### config.mk
export PLATFORM = asap7
export DESIGN_NAME = operand_extend_buf_flat
export DESIGN_NICKNAME = d
export VERILOG_FILES = /design/src/rtl/operand_extend_buf_pkg.sv /design/src/rtl/operand_extend_buf_if.sv /design/src/rtl/operand_extend_buf_extend_core.sv /design/src/rtl/operand_extend_buf.sv /design/src/flat_wrapper.sv
export SDC_FILE = /design/constraint.sdc
export NUM_CORES = 1
export LEC_CHECK = 0
export BUFFER_PORTS_ARGS = -buffer_cell BUFx2_ASAP7_75t_R
export CELL_PAD_IN_SITES_DETAIL_PLACEMENT = 0
export CELL_PAD_IN_SITES_GLOBAL_PLACEMENT = 2
export CORE_UTILIZATION = 37
export CORNER = BC
export DETAILED_ROUTE_END_ITERATION = 16
export HOLD_SLACK_MARGIN = 8.0
export MAX_ROUTING_LAYER = M5
export PLACE_DENSITY_LB_ADDON = 0.1
export SYNTH_ARGS = -nofsm -noshare
export SYNTH_HDL_FRONTEND = slang
export SYNTH_SLANG_ARGS = --single-unit
### constraint.sdc
# times in ps, capacitances in fF
create_clock -name clk -period 248 [get_ports clk]
set_input_delay 12.4 -clock clk [delete_from_list [all_inputs] [get_ports clk]]
set_output_delay 12.4 -clock clk [all_outputs]
set_load 2 [all_outputs]
### src/rtl/operand_extend_buf_pkg.sv
// Shared definitions for the multiplier-front operand blocks.
package operand_extend_buf_pkg;

    // Extension mode carried alongside each operand.
    localparam logic EXT_ZERO = 1'b0;
    localparam logic EXT_SIGN = 1'b1;

    // Occupancy of the main/skid register pair.
    typedef enum logic [1:0] {
        EMPTY = 2'd0,
        ONE   = 2'd1,
        FULL  = 2'd2
    } ext_state_t;

endpackage

### src/rtl/operand_extend_buf_if.sv
// Operand handshake bundle: input side (source -> buffer) and output side (buffer -> multiplier).
interface operand_extend_buf_if #(
    parameter int unsigned IN_W  = 4,
    parameter int unsigned OUT_W = 8
) ();

    logic             in_valid;
    logic             in_ready;
    logic [IN_W-1:0]  in_data;
    logic             in_sext;
    logic             out_valid;
    logic             out_ready;
    logic [OUT_W-1:0] out_data;
    logic             out_neg;

    // Environment side: produces operands and consumes results.
    modport master (
        output in_valid,
        output in_data,
        output in_sext,
        output out_ready,
        input  in_ready,
        input  out_valid,
        input  out_data,
        input  out_neg
    );

    // Buffer side.
    modport slave (
        input  in_valid,
        input  in_data,
        input  in_sext,
        input  out_ready,
        output in_ready,
        output out_valid,
        output out_data,
        output out_neg
    );

endinterface

### src/rtl/operand_extend_buf_extend_core.sv
// Combinational zero/sign extension of one operand from IN_W to OUT_W bits.
module operand_extend_buf_extend_core
    import operand_extend_buf_pkg::*;
#(
    parameter int unsigned IN_W  = 4,
    parameter int unsigned OUT_W = 8
) (
    input  logic [IN_W-1:0]  in_data_i,
    input  logic             in_sext_i,
    output logic [OUT_W-1:0] ext_data_o,
    output logic             neg_o
);

    logic fill_bit;

    // Upper bits are copies of the MSB only for a sign-extended negative operand.
    assign fill_bit = (in_sext_i == EXT_SIGN) && in_data_i[IN_W-1];
    assign neg_o    = fill_bit;

    if (OUT_W < IN_W) begin : g_bad_width
        $error("operand_extend_buf: OUT_W must be >= IN_W");
        assign ext_data_o = '0;
    end else if (OUT_W == IN_W) begin : g_pass
        assign ext_data_o = in_data_i;
    end else begin : g_extend
        assign ext_data_o = {{(OUT_W - IN_W){fill_bit}}, in_data_i};
    end

endmodule

### src/rtl/operand_extend_buf.sv
// Registered operand extender with a 2-entry skid buffer (main reg M, skid reg S).
module operand_extend_buf
    import operand_extend_buf_pkg::*;
#(
    parameter int unsigned IN_W  = 4,
    parameter int unsigned OUT_W = 8
) (
    input  logic                 clk,
    input  logic                 rst_n,
    input  logic                 flush,
    operand_extend_buf_if.slave  bus
);

    ext_state_t       state_q, state_d;
    logic [OUT_W-1:0] m_data_q, m_data_d;
    logic             m_neg_q, m_neg_d;
    logic [OUT_W-1:0] s_data_q, s_data_d;
    logic             s_neg_q, s_neg_d;
    logic             in_ready_q, in_ready_d;

    logic [OUT_W-1:0] ext_data;
    logic             ext_neg;
    logic             in_acc;
    logic             out_acc;

    // Extend on the input side so the result is registered with no extra latency.
    operand_extend_buf_extend_core #(
        .IN_W  (IN_W),
        .OUT_W (OUT_W)
    ) u_extend_core (
        .in_data_i  (bus.in_data),
        .in_sext_i  (bus.in_sext),
        .ext_data_o (ext_data),
        .neg_o      (ext_neg)
    );

    assign in_acc        = bus.in_valid && in_ready_q;
    assign out_acc       = (state_q != EMPTY) && bus.out_ready;

    assign bus.in_ready  = in_ready_q;
    assign bus.out_valid = (state_q != EMPTY);
    assign bus.out_data  = m_data_q;
    assign bus.out_neg   = m_neg_q;

    // Next-state, register loads and registered in_ready; flush overrides every handshake.
    always_comb begin
        state_d  = state_q;
        m_data_d = m_data_q;
        m_neg_d  = m_neg_q;
        s_data_d = s_data_q;
        s_neg_d  = s_neg_q;

        if (flush) begin
            state_d = EMPTY;
        end else begin
            unique case (state_q)
                EMPTY: begin
                    if (in_acc) begin
                        m_data_d = ext_data;
                        m_neg_d  = ext_neg;
                        state_d  = ONE;
                    end
                end
                ONE: begin
                    if (in_acc && out_acc) begin
                        // New operand replaces the departing one, no bubble.
                        m_data_d = ext_data;
                        m_neg_d  = ext_neg;
                    end else if (in_acc) begin
                        s_data_d = ext_data;
                        s_neg_d  = ext_neg;
                        state_d  = FULL;
                    end else if (out_acc) begin
                        state_d  = EMPTY;
                    end
                end
                FULL: begin
                    // in_ready is low here, so only the output side can move.
                    if (out_acc) begin
                        m_data_d = s_data_q;
                        m_neg_d  = s_neg_q;
                        state_d  = ONE;
                    end
                end
                default: begin
                    state_d = EMPTY;
                end
            endcase
        end

        in_ready_d = (state_d != FULL);
    end

    // State and data registers with asynchronous reset.
    always_ff @(posedge clk or negedge rst_n) begin
        if (!rst_n) begin
            state_q    <= EMPTY;
            m_data_q   <= '0;
            m_neg_q    <= 1'b0;
            s_data_q   <= '0;
            s_neg_q    <= 1'b0;
            in_ready_q <= 1'b1;
        end else begin
            state_q    <= state_d;
            m_data_q   <= m_data_d;
            m_neg_q    <= m_neg_d;
            s_data_q   <= s_data_d;
            s_neg_q    <= s_neg_d;
            in_ready_q <= in_ready_d;
        end
    end

endmodule
### src/flat_wrapper.sv
// flat-port wrapper written by rule: the top's interface ports become plain ports
module operand_extend_buf_flat import operand_extend_buf_pkg::*;
#(
    parameter int unsigned IN_W  = 4,
    parameter int unsigned OUT_W = 8
)
  (clk, rst_n, flush, bus_in_valid, bus_in_data, bus_in_sext, bus_out_ready, bus_in_ready, bus_out_valid, bus_out_data, bus_out_neg);
  operand_extend_buf_if #(.IN_W(IN_W), .OUT_W(OUT_W)) bus_i ();
  input  logic clk;
  input  logic rst_n;
  input  logic flush;
  input wire logic [$bits(bus_i.in_valid)-1:0] bus_in_valid;
  input wire logic [$bits(bus_i.in_data)-1:0] bus_in_data;
  input wire logic [$bits(bus_i.in_sext)-1:0] bus_in_sext;
  input wire logic [$bits(bus_i.out_ready)-1:0] bus_out_ready;
  output wire logic [$bits(bus_i.in_ready)-1:0] bus_in_ready;
  output wire logic [$bits(bus_i.out_valid)-1:0] bus_out_valid;
  output wire logic [$bits(bus_i.out_data)-1:0] bus_out_data;
  output wire logic [$bits(bus_i.out_neg)-1:0] bus_out_neg;
  assign bus_i.in_valid = bus_in_valid;
  assign bus_i.in_data = bus_in_data;
  assign bus_i.in_sext = bus_in_sext;
  assign bus_i.out_ready = bus_out_ready;
  assign bus_in_ready = bus_i.in_ready;
  assign bus_out_valid = bus_i.out_valid;
  assign bus_out_data = bus_i.out_data;
  assign bus_out_neg = bus_i.out_neg;
  operand_extend_buf #(.IN_W(IN_W), .OUT_W(OUT_W)) u_core (.clk(clk), .rst_n(rst_n), .flush(flush), .bus(bus_i));
endmodule
==> flow_summary.yaml, run 1 <==
clock_tree:
  clk_latency_ps: 30
  cts.path.max_buffers: 2
  clock-sinks: 13
  cts-root-buf: "BUFx2"
  path_clk_slew_ps: 17
  cts_setup_buffers: 0
  ctsHoldBuffers: 9
  numCtsBuffers: 3
  htree_levels: 1
  tritoncts: "built"
  cts_resized: 0
run_status:
  status: "complete, no violations"
critical_path:
  crit_required_ps: 265
  ff2ff_path_depth: 4
  crit_arrival_ps: 196
  cp_max_fo: 10
  endpoint_kind: "register"
  reg2reg_setup_slack_ps: 69
  crit_type: "reg2reg"
  cp_slowest_stage_delay_ps: 69
  worstReg2RegStart: "u_core.state_q[1]"
  worst_path_max_delay_cell: "DFFASRHQNx1"
  start_kind: "register"
  crit_chain: "INVx1, OR4x2, NAND3x2, AO22x2"
  regToRegEndpoint: "u_core.bus.out_data[2]"
cells_and_area:
  ff_latch_area_um2: 4.93
  area_delta_synth_final_pct: 32.5
  multi_input_area_um2: 4.90
  drive_above_1_share_pct: 47.9
  nNetsFinal: 128
  nFillCells: 155
  final_core_util_pct: 52.9
  antennaDiodeCount: 0
  instances_no_fill: 155
global_route:
  overflow: 0
  grt_max_degree: 14
  grt_pass1_wl_um: 349
  grt_pass1_vias: 808
  grt_use_total_pct: 6.12
detailed_routing:
  wl_um: 197
  ant_nets: 0
  first_pass_iters: 2
  drt_iter0_markers: 1
  via_per_inst: 5.29
  drc_errors: 0
  wl_per_cell_um: 1.27
  via_count: 820
synth:
  synth.avg_cell_area_um2: 0.144
  synth_simple_gate_area_share_pct: 19.1
  ys_types: 26
  netlist_area_um2: 11.1
  synth_seq_cells: 13
  synth_comb_area_leader: "compound AO/OA/AOI/OAI gates"
  synth_compound_area_share_pct: 25.2
  syn_inst: 77
  yosysSeqAreaShare_pct: 44.5
  synth-adder-area-share_pct: 0
  synth_xor_xnor_area_share_pct: 0
  ys_warn_count: 1
power_and_ir_drop:
  p_total_mw: 0.221
  p_per_area_nw_per_um2: 15100
  worst_ir_drop_vdd_v: 0.00565
  total_leakage_power_nw: 6.91
placed_design:
  hpwlAfterDp_um: 157
  port_buffers: 20
  place_inst: 142
  place_congestion: 0.496
timing:
  tightestPinTransition_ps: 64.9
  final_max_slew_viol_count: 0
  hold_viol_final: 0
  relSlewSlack_pct: 79.7
  max_freq_ghz: 5.60
  setup-violations-final: 0
  min_period_ps: 179
  rsz0062_at_grt: "no"
  period_share_pct: 72.0
  setup_tns_ps: 0
  skew_ps: 1.70
die:
  die_h_um: 7.47
  die_w_um: 7.47
  io_pins: 21
  rows: 19
  start_util_pct: 39.9
  core_area_um2: 27.7
  dieArea_um2: 55.8
min_path:
  hp-class: "in2reg"
  hold_start: "bus_in_data[1]"
  min_path_cells: 4
  min_delay_worst_endpoint: "u_core.s_data_q[1]"
run:
  max_cap_viol_count: 0
power breakdown:
group          switching [mW]  internal, mW  leakage (nW)
combinational          0.0378        0.0355          5.19
sequential             0.0113        0.0896          1.55
clock                  0.0254        0.0215         0.174
synthesized netlist by cell type:
library cell / instances / area, um2
AND2x2: 1 / 0.0875
AND3x1: 4 / 0.350
AND4x1: 1 / 0.102
AND4x2: 1 / 0.117
AO21x1: 2 / 0.175
AO22x2: 1 / 0.146
AO31x2: 1 / 0.233
AOI211x1: 1 / 0.175
AOI21x1: 3 / 0.350
AOI22x1: 4 / 0.583
BUFx2: 4 / 0.292
BUFx6f: 1 / 0.146
DFFASRHQNx1: 13 / 4.93
INVx1: 16 / 0.700
INVx2: 1 / 0.0583
NAND2x1: 2 / 0.175
NAND2x2: 1 / 0.146
NAND3x2: 1 / 0.292
NOR2x1: 1 / 0.0875
OA211x2: 6 / 0.700
OA21x2: 3 / 0.306
OAI21x1: 1 / 0.117
OR3x2: 5 / 0.510
OR3x4: 1 / 0.131
OR4x2: 1 / 0.117
TIEHIx1: 1 / 0.0437
worst max path at each step:
| stage | start | to | slack, ps |
|---|---|---|---|
| floorplan | u_core.state_q[1] | u_core.bus.out_data[2] | 95 |
| global placement | u_core.state_q[1] | u_core.bus.out_data[2] | 77 |
| detailed placement | u_core.state_q[1] | u_core.bus.out_data[2] | 75 |
| CTS | u_core.state_q[1] | u_core.bus.out_data[2] | 73 |
| global route | u_core.state_q[1] | u_core.bus.out_data[2] | 67 |
| finish | u_core.state_q[1] | u_core.bus.out_data[2] | 69 |
layout make-up:
type,instances,area share (%)
Multi-Input combinational cell,41,33.4
Tie cell,13,3.88
Clock buffer,4,1.99
Tap cell,38,7.55
Timing Repair Buffer,29,14.4
Inverter,17,5.17
Sequential cell,13,33.6
logic make-up (layout without fill, tap and decap cells):
group | count (synthesis) | in the layout
AOI/OAI and AO/OA | 22 | 22
buffers and inverters | 22 | 50
DFF | 13 | 13
other | 1 | 13
and+or+nand+nor | 19 | 19
layout by cell type, fill, tap and decap left out:
cell         instances
NAND3x2              1
OAI21x1              1
OA211x2              6
AO31x2               1
TIEHIx1             13
INVx2                1
AOI211x1             1
NAND2x2              1
INVx1               16
AND4x1               1
AO21x1               2
OA21x2               3
AND4x2               1
NOR2x1               1
AND2x2               1
OR3x4                1
AND3x1               4
DFFASRHQNx1         13
AOI21x1              3
NAND2x1              2
AO22x2               1
OR3x2                5
BUFx2               33
AOI22x1              4
OR4x2                1
through the flow:
stage	worst slack, ps	hold WS, ps	area [um2]
after floorplan	94.8	-13.4	11.6
after detailed placement	75.4	16.9	13.7
after CTS	72.6	8.02	14.7
after global routing	66.8	8.79	14.7
final	69.4	8.80	14.7
after global placement	77.0	16.7	13.7
worst max-delay path, delay by kind of cell (launching register included):
family | cells | cell delay, ps
AO/OA/AOI/OAI | 1 | 21
flip-flops | 1 | 69
buffers and inverters | 1 | 16
AND/OR/NAND/NOR | 2 | 59
per-layer routing:
metal	GRT usage (%)	vias to the layer above	wire length, um
M1	-	325	-
M2	10.2	446	78
M3	9.29	39	97
M4	1.30	10	13
M5	2.22	0	8
M6	-	0	0
M7	-	-	0
state kept, by name, summed over array words and instances (netlist names):
register and cells:
u_core.bus.out_data 5, u_core.s_data_q 5, u_core.bus.in_ready 1, u_core.state_q 2
No activity file was read; power rests on OpenSTA's default activity.
==> run 2, diff against run 1 <==
Settings changed: CORE_ASPECT_RATIO from default to 0.5, CORE_UTILIZATION 37 to 31.
Clock period 248 ps to 160 ps, I/O delays scaled along.
==> run 2 against run 1 <==
  * Count of clock-buffer cells in the layout stayed put
  * Global-route usage shrank 0.11 points
  * Clock power increased by 53%
  * Die area up 17%
  * Maximum frequency up 14%
  * Clock skew is essentially flat
  * Cell area grew 4.4%
  * Utilization is 7.8 points lower
  * Combinational power up 71%
  * Setup slack worse by 66 ps
  * Total power is 59% higher
  * Hold slack better by 1.1 ps
  * Largest power group unchanged
==> flow_summary.yaml, run 2 (synthesis results as in run 1) <==
run_status:
  status: "complete, no violations"
detailed_routing:
  wl_m3_um: 89
  wl_um: 219
  wl_per_cell_um: 1.40
  drc_errors: 0
  via_per_inst: 5.52
  drt_iter0_markers: 5
  ant_nets: 0
  wl_m2_um: 98
  first_pass_iters: 2
  routed.top_layer: "M5"
  via_count: 861
  wl_m4_um: 21
die:
  rows: 15
  io_pins: 21
  die_h_um: 6.23
  core_area_um2: 33.9
  start_util_pct: 32.6
  die_w_um: 10.4
  dieArea_um2: 65.0
critical_path:
  endpoint_kind: "register"
  reg2reg_setup_slack_ps: 4
  worstReg2RegStart: "u_core.state_q[1]"
  path_buf_inv: 2
  crit_arrival_ps: 173
  start_kind: "register"
  cpLargestDelayFamily: "flip-flops"
  crit_chain: "BUFx3, BUFx6f, OR3x2, OA211x2, AOI22x1"
  cp_slowest_stage_delay_ps: 48
  startpoint: "u_core.state_q[1]"
  endpoint: "u_core.bus.out_data[3]"
  worst_path_max_delay_cell: "DFFASRHQNx1"
  regToRegEndpoint: "u_core.bus.out_data[3]"
  cp_max_fo: 4
  crit_type: "reg2reg"
  crit_required_ps: 177
  crit_cells: 5
  ff2ff_path_depth: 5
global_route:
  grt_max_degree: 14
  grt_pass1_vias: 862
  grt_use_total_pct: 6.01
  overflow: 0
  grt_pass1_wl_um: 373
clock_tree:
  numCtsBuffers: 3
  clk_latency_ps: 30
  cts.path.max_buffers: 2
  tritoncts: "built"
  path_clk_slew_ps: 17
  clock-sinks: 13
  htree_levels: 1
  cts-root-buf: "BUFx2"
placed_design:
  place_congestion: 0.581
  hpwlAfterDp_um: 182
  dpl_worst_slack_ps: -0.359
  port_buffers: 20
  place_inst: 137
run:
  max_cap_viol_count: 0
timing:
  timing.final.ws_setup_ps: 3.52
  tightestPinTransition_ps: 44.9
  setup-violations-final: 0
  rsz0062_at_grt: "yes"
  period_share_pct: 97.8
  relSlewSlack_pct: 86.0
  min_period_ps: 156
  max_freq_ghz: 6.39
  holdWs_ps: 9.87
  skew_ps: 1.73
  hold_viol_final: 0
  final_max_slew_viol_count: 0
cells_and_area:
  area_delta_synth_final_pct: 38.3
  multi_input_area_um2: 4.90
  final_cell_mix: "BUFx2, INVx1, DFFASRHQNx1, TIEHIx1, OA211x2"
  antennaDiodeCount: 0
  instances_no_fill: 156
  drive_above_1_share_pct: 51.6
  ff_latch_area_um2: 4.93
  nFillCells: 182
  nNetsFinal: 137
  layout_commonest_cell: "BUFx2"
power_and_ir_drop:
  worst_ir_drop_vdd_v: 0.00413
  total_leakage_power_nw: 7.94
  p_per_area_nw_per_um2: 22900
min_path:
  hp-class: "in2reg"
run 2: how the worst min path moves through the flow:
| stage | start | to | slack [ps] | cells past startpoint |
|---|---|---|---|---|
| 2_1_floorplan | rst_n | u_core.bus.in_ready | -18 | 0 |
| 3_3_place_gp | rst_n | u_core.bus.out_data[2] | 12 | 1 |
| 3_5_place_dp | rst_n | u_core.bus.out_data[3] | 12 | 1 |
| 4_1_cts | flush | u_core.bus.out_data[6] | 10 | 4 |
| 5_1_grt | bus_in_sext | u_core.s_data_q[4] | 10 | 4 |
| 6_report | flush | u_core.bus.out_data[6] | 10 | 4 |
run 2: timing repair:
| item | 4_1_cts | 5_1_grt |
|---|---|---|
| gates resized for setup | 0 | 3 |
| setup endpoints to repair | 5 | 10 |
| hold buffers | 11 | 0 |
| pin swaps | 5 | 8 |
| hold endpoints to repair | 21 | 0 |
| setup buffers | 3 | 1 |
run 2: through the flow:
stage	util [%]	area, um2	TNS, ps	total power, mW
final	45.2	15.3	0	0.351
after global routing	45.2	15.3	-2.08	0.366
after CTS	44.6	15.1	0	0.353
after detailed placement	40.6	13.7	-0.764	0.274
after global placement	40.6	13.7	0	0.273
after floorplan	-	11.6	0	0.242
run 2: final cells by class:
cell class / count / share of cell area, %
tap: 30 / 5.71
multi-input combinational: 41 / 32.0
timing repair buffer: 38 / 19.5
tie: 13 / 3.71
clock buffer: 4 / 1.90
inverter: 17 / 4.95
sequential: 13 / 32.2
run 2: report_power, final:
group / total [mW] / internal, mW / switching, mW
combinational: 0.125 / 0.0622 / 0.0626
sequential: 0.154 / 0.139 / 0.0157
clock: 0.0718 / 0.0332 / 0.0386
total: 0.351 / 0.234 / 0.117
run 2: layer usage:
metal	vias to the layer above	global-route usage, %
M7	-	-
M6	0	-
M5	0	1.44
M4	11	2.34
M3	42	8.30
M2	465	10.5
M1	343	-
run 2: tightest hold or removal path: stages:
cell	delay (ps)
BUFx2	10
BUFx2	16
AOI211x1	10
AOI22x1	8
==> run 3, diff against run 2 <==
Settings changed: CTS_BUF_LIST from default to BUFx4_ASAP7_75t_R BUFx8_ASAP7_75t_R BUFx16f_ASAP7_75t_R.
==> run 3 against run 2 <==
  * Via count up 1.0%
  * Clock skew fell by 0.64 ps
  * Hold slack got worse by 1.8 ps
  * Wire length rose by 3.2%
  * Setup slack gained 0.68 ps
  * Largest cell class unchanged
==> flow_summary.yaml, run 3 (synthesis results as in run 1) <==
timing:
  period_share_pct: 97.4
  hold_viol_final: 0
  min_period_ps: 156
  holdWs_ps: 8.08
  setup_tns_ps: 0
  skew_ps: 1.10
  rsz0062_at_grt: "no"
  setup-violations-final: 0
  final_max_slew_viol_count: 0
  relSlewSlack_pct: 85.9
  max_freq_ghz: 6.42
  timing.final.ws_setup_ps: 4.21
  tightestPinTransition_ps: 45.1
power_and_ir_drop:
  combPwrFrac_pct: 32.8
  seqPwrFrac_pct: 41.0
  internal-power_mw: 0.260
  total_leakage_power_nw: 7.91
  p_sw_mw: 0.118
  worst_ir_drop_vdd_v: 0.00503
  sw_frac_of_total_pct: 31.3
  p_total_mw: 0.379
  clkPwrFrac_pct: 26.1
  p_per_area_nw_per_um2: 24500
placed_design:
  place_congestion: 0.581
  hpwlAfterDp_um: 182
  port_buffers: 20
  dpl_cell_area_um2: 13.7
  place_inst: 137
  dpl_worst_slack_ps: -0.359
min_path:
  hp-class: "in2async"
global_route:
  grt_pass1_wl_um: 380
  overflow: 0
  grt_max_degree: 14
  grt_pass1_vias: 882
  grt_use_total_pct: 6.11
cells_and_area:
  layout_commonest_cell: "BUFx2"
  final_core_util_pct: 45.5
  final_cell_mix: "BUFx2, INVx1, DFFASRHQNx1, TIEHIx1"
  nNetsFinal: 139
  antennaDiodeCount: 0
  drive_above_1_share_pct: 52.3
  instances_no_fill: 158
  area_delta_synth_final_pct: 39.5
  design_area_um2: 15.4
clock_tree:
  htree_levels: 1
  cts-root-buf: "BUFx4"
  cts.path.max_buffers: 2
  cts_resized: 0
  path_clk_slew_ps: 13
  numCtsBuffers: 3
  tritoncts: "built"
  clock-sinks: 13
  clk_latency_ps: 36
critical_path:
  cp_max_fo: 4
  regToRegEndpoint: "u_core.bus.out_data[3]"
  crit_required_ps: 183
  reg2reg_setup_slack_ps: 4
  endpoint_kind: "register"
  start_kind: "register"
  worstReg2RegStart: "u_core.state_q[1]"
  crit_type: "reg2reg"
  crit_arrival_ps: 178
  ff2ff_path_depth: 5
run:
  max_cap_viol_count: 0
detailed_routing:
  drc_errors: 0
  drt_iter0_markers: 8
  ant_nets: 0
  via_count: 870
  first_pass_iters: 2
  wl_um: 226
  wl_per_cell_um: 1.43
  via_per_inst: 5.51
die:
  die_w_um: 10.4
  dieArea_um2: 65.0
  rows: 15
  io_pins: 21
  core_area_um2: 33.9
  die_h_um: 6.23
  start_util_pct: 32.6
run_status:
  status: "complete, no violations"
## run 3: critical path, stage by stage, from the launching register on
cell	delay [ps]
DFFASRHQNx1	47
BUFx3	19
BUFx3	15
OR3x2	23
OA211x2	27
AOI22x1	11
## run 3: power by group through the flow
stage,clock network (mW),registers (mW),logic [mW]
global route,0.104,0.157,0.131
detailed placement,0,0.159,0.115
finish,0.0990,0.155,0.124
global placement,0,0.159,0.114
floorplan,0,0.157,0.0850
CTS,0.100,0.156,0.124
## run 3: cell type report
cell class | instances | area [um2]
fillers | 181 | 18.5
flip-flops and latches | 13 | 4.93
multi-input cells | 41 | 4.90
repair buffers | 40 | 3.00
well taps | 30 | 0.875
inverters | 17 | 0.758
tie cells | 13 | 0.569
clock buffers | 4 | 0.408
## run 3: layer usage
| metal | vias up | GRT usage, % | wire [um] |
|---|---|---|---|
| M1 | 347 | - | - |
| M2 | 471 | 10.7 | 104 |
| M3 | 41 | 8.51 | 92 |
| M4 | 11 | 2.34 | 20 |
| M5 | 0 | 1.44 | 9 |
| M6 | 0 | - | 0 |
| M7 | - | - | 0 |
## run 3: timing repair
item	4_1_cts	5_1_grt
pin swaps	2	3
hold buffers	14	0
endpoints found under the setup margin	5	11
hold endpoints to repair	26	0
setup buffers	2	1
## run 3: how the worst max path moves through the flow
stage | start | end | slack [ps] | cells past startpoint
6_report | u_core.state_q[1] | u_core.bus.out_data[3] | 4 | 5
5_1_grt | u_core.state_q[1] | u_core.bus.out_data[3] | 1 | 5
4_1_cts | u_core.state_q[0] | u_core.bus.out_data[1] | 0.9 | 4
3_5_place_dp | u_core.state_q[1] | u_core.bus.out_data[0] | -0.4 | 4
3_3_place_gp | u_core.state_q[1] | u_core.bus.out_data[0] | 2 | 4
2_1_floorplan | u_core.state_q[1] | u_core.bus.out_data[2] | 7 | 5
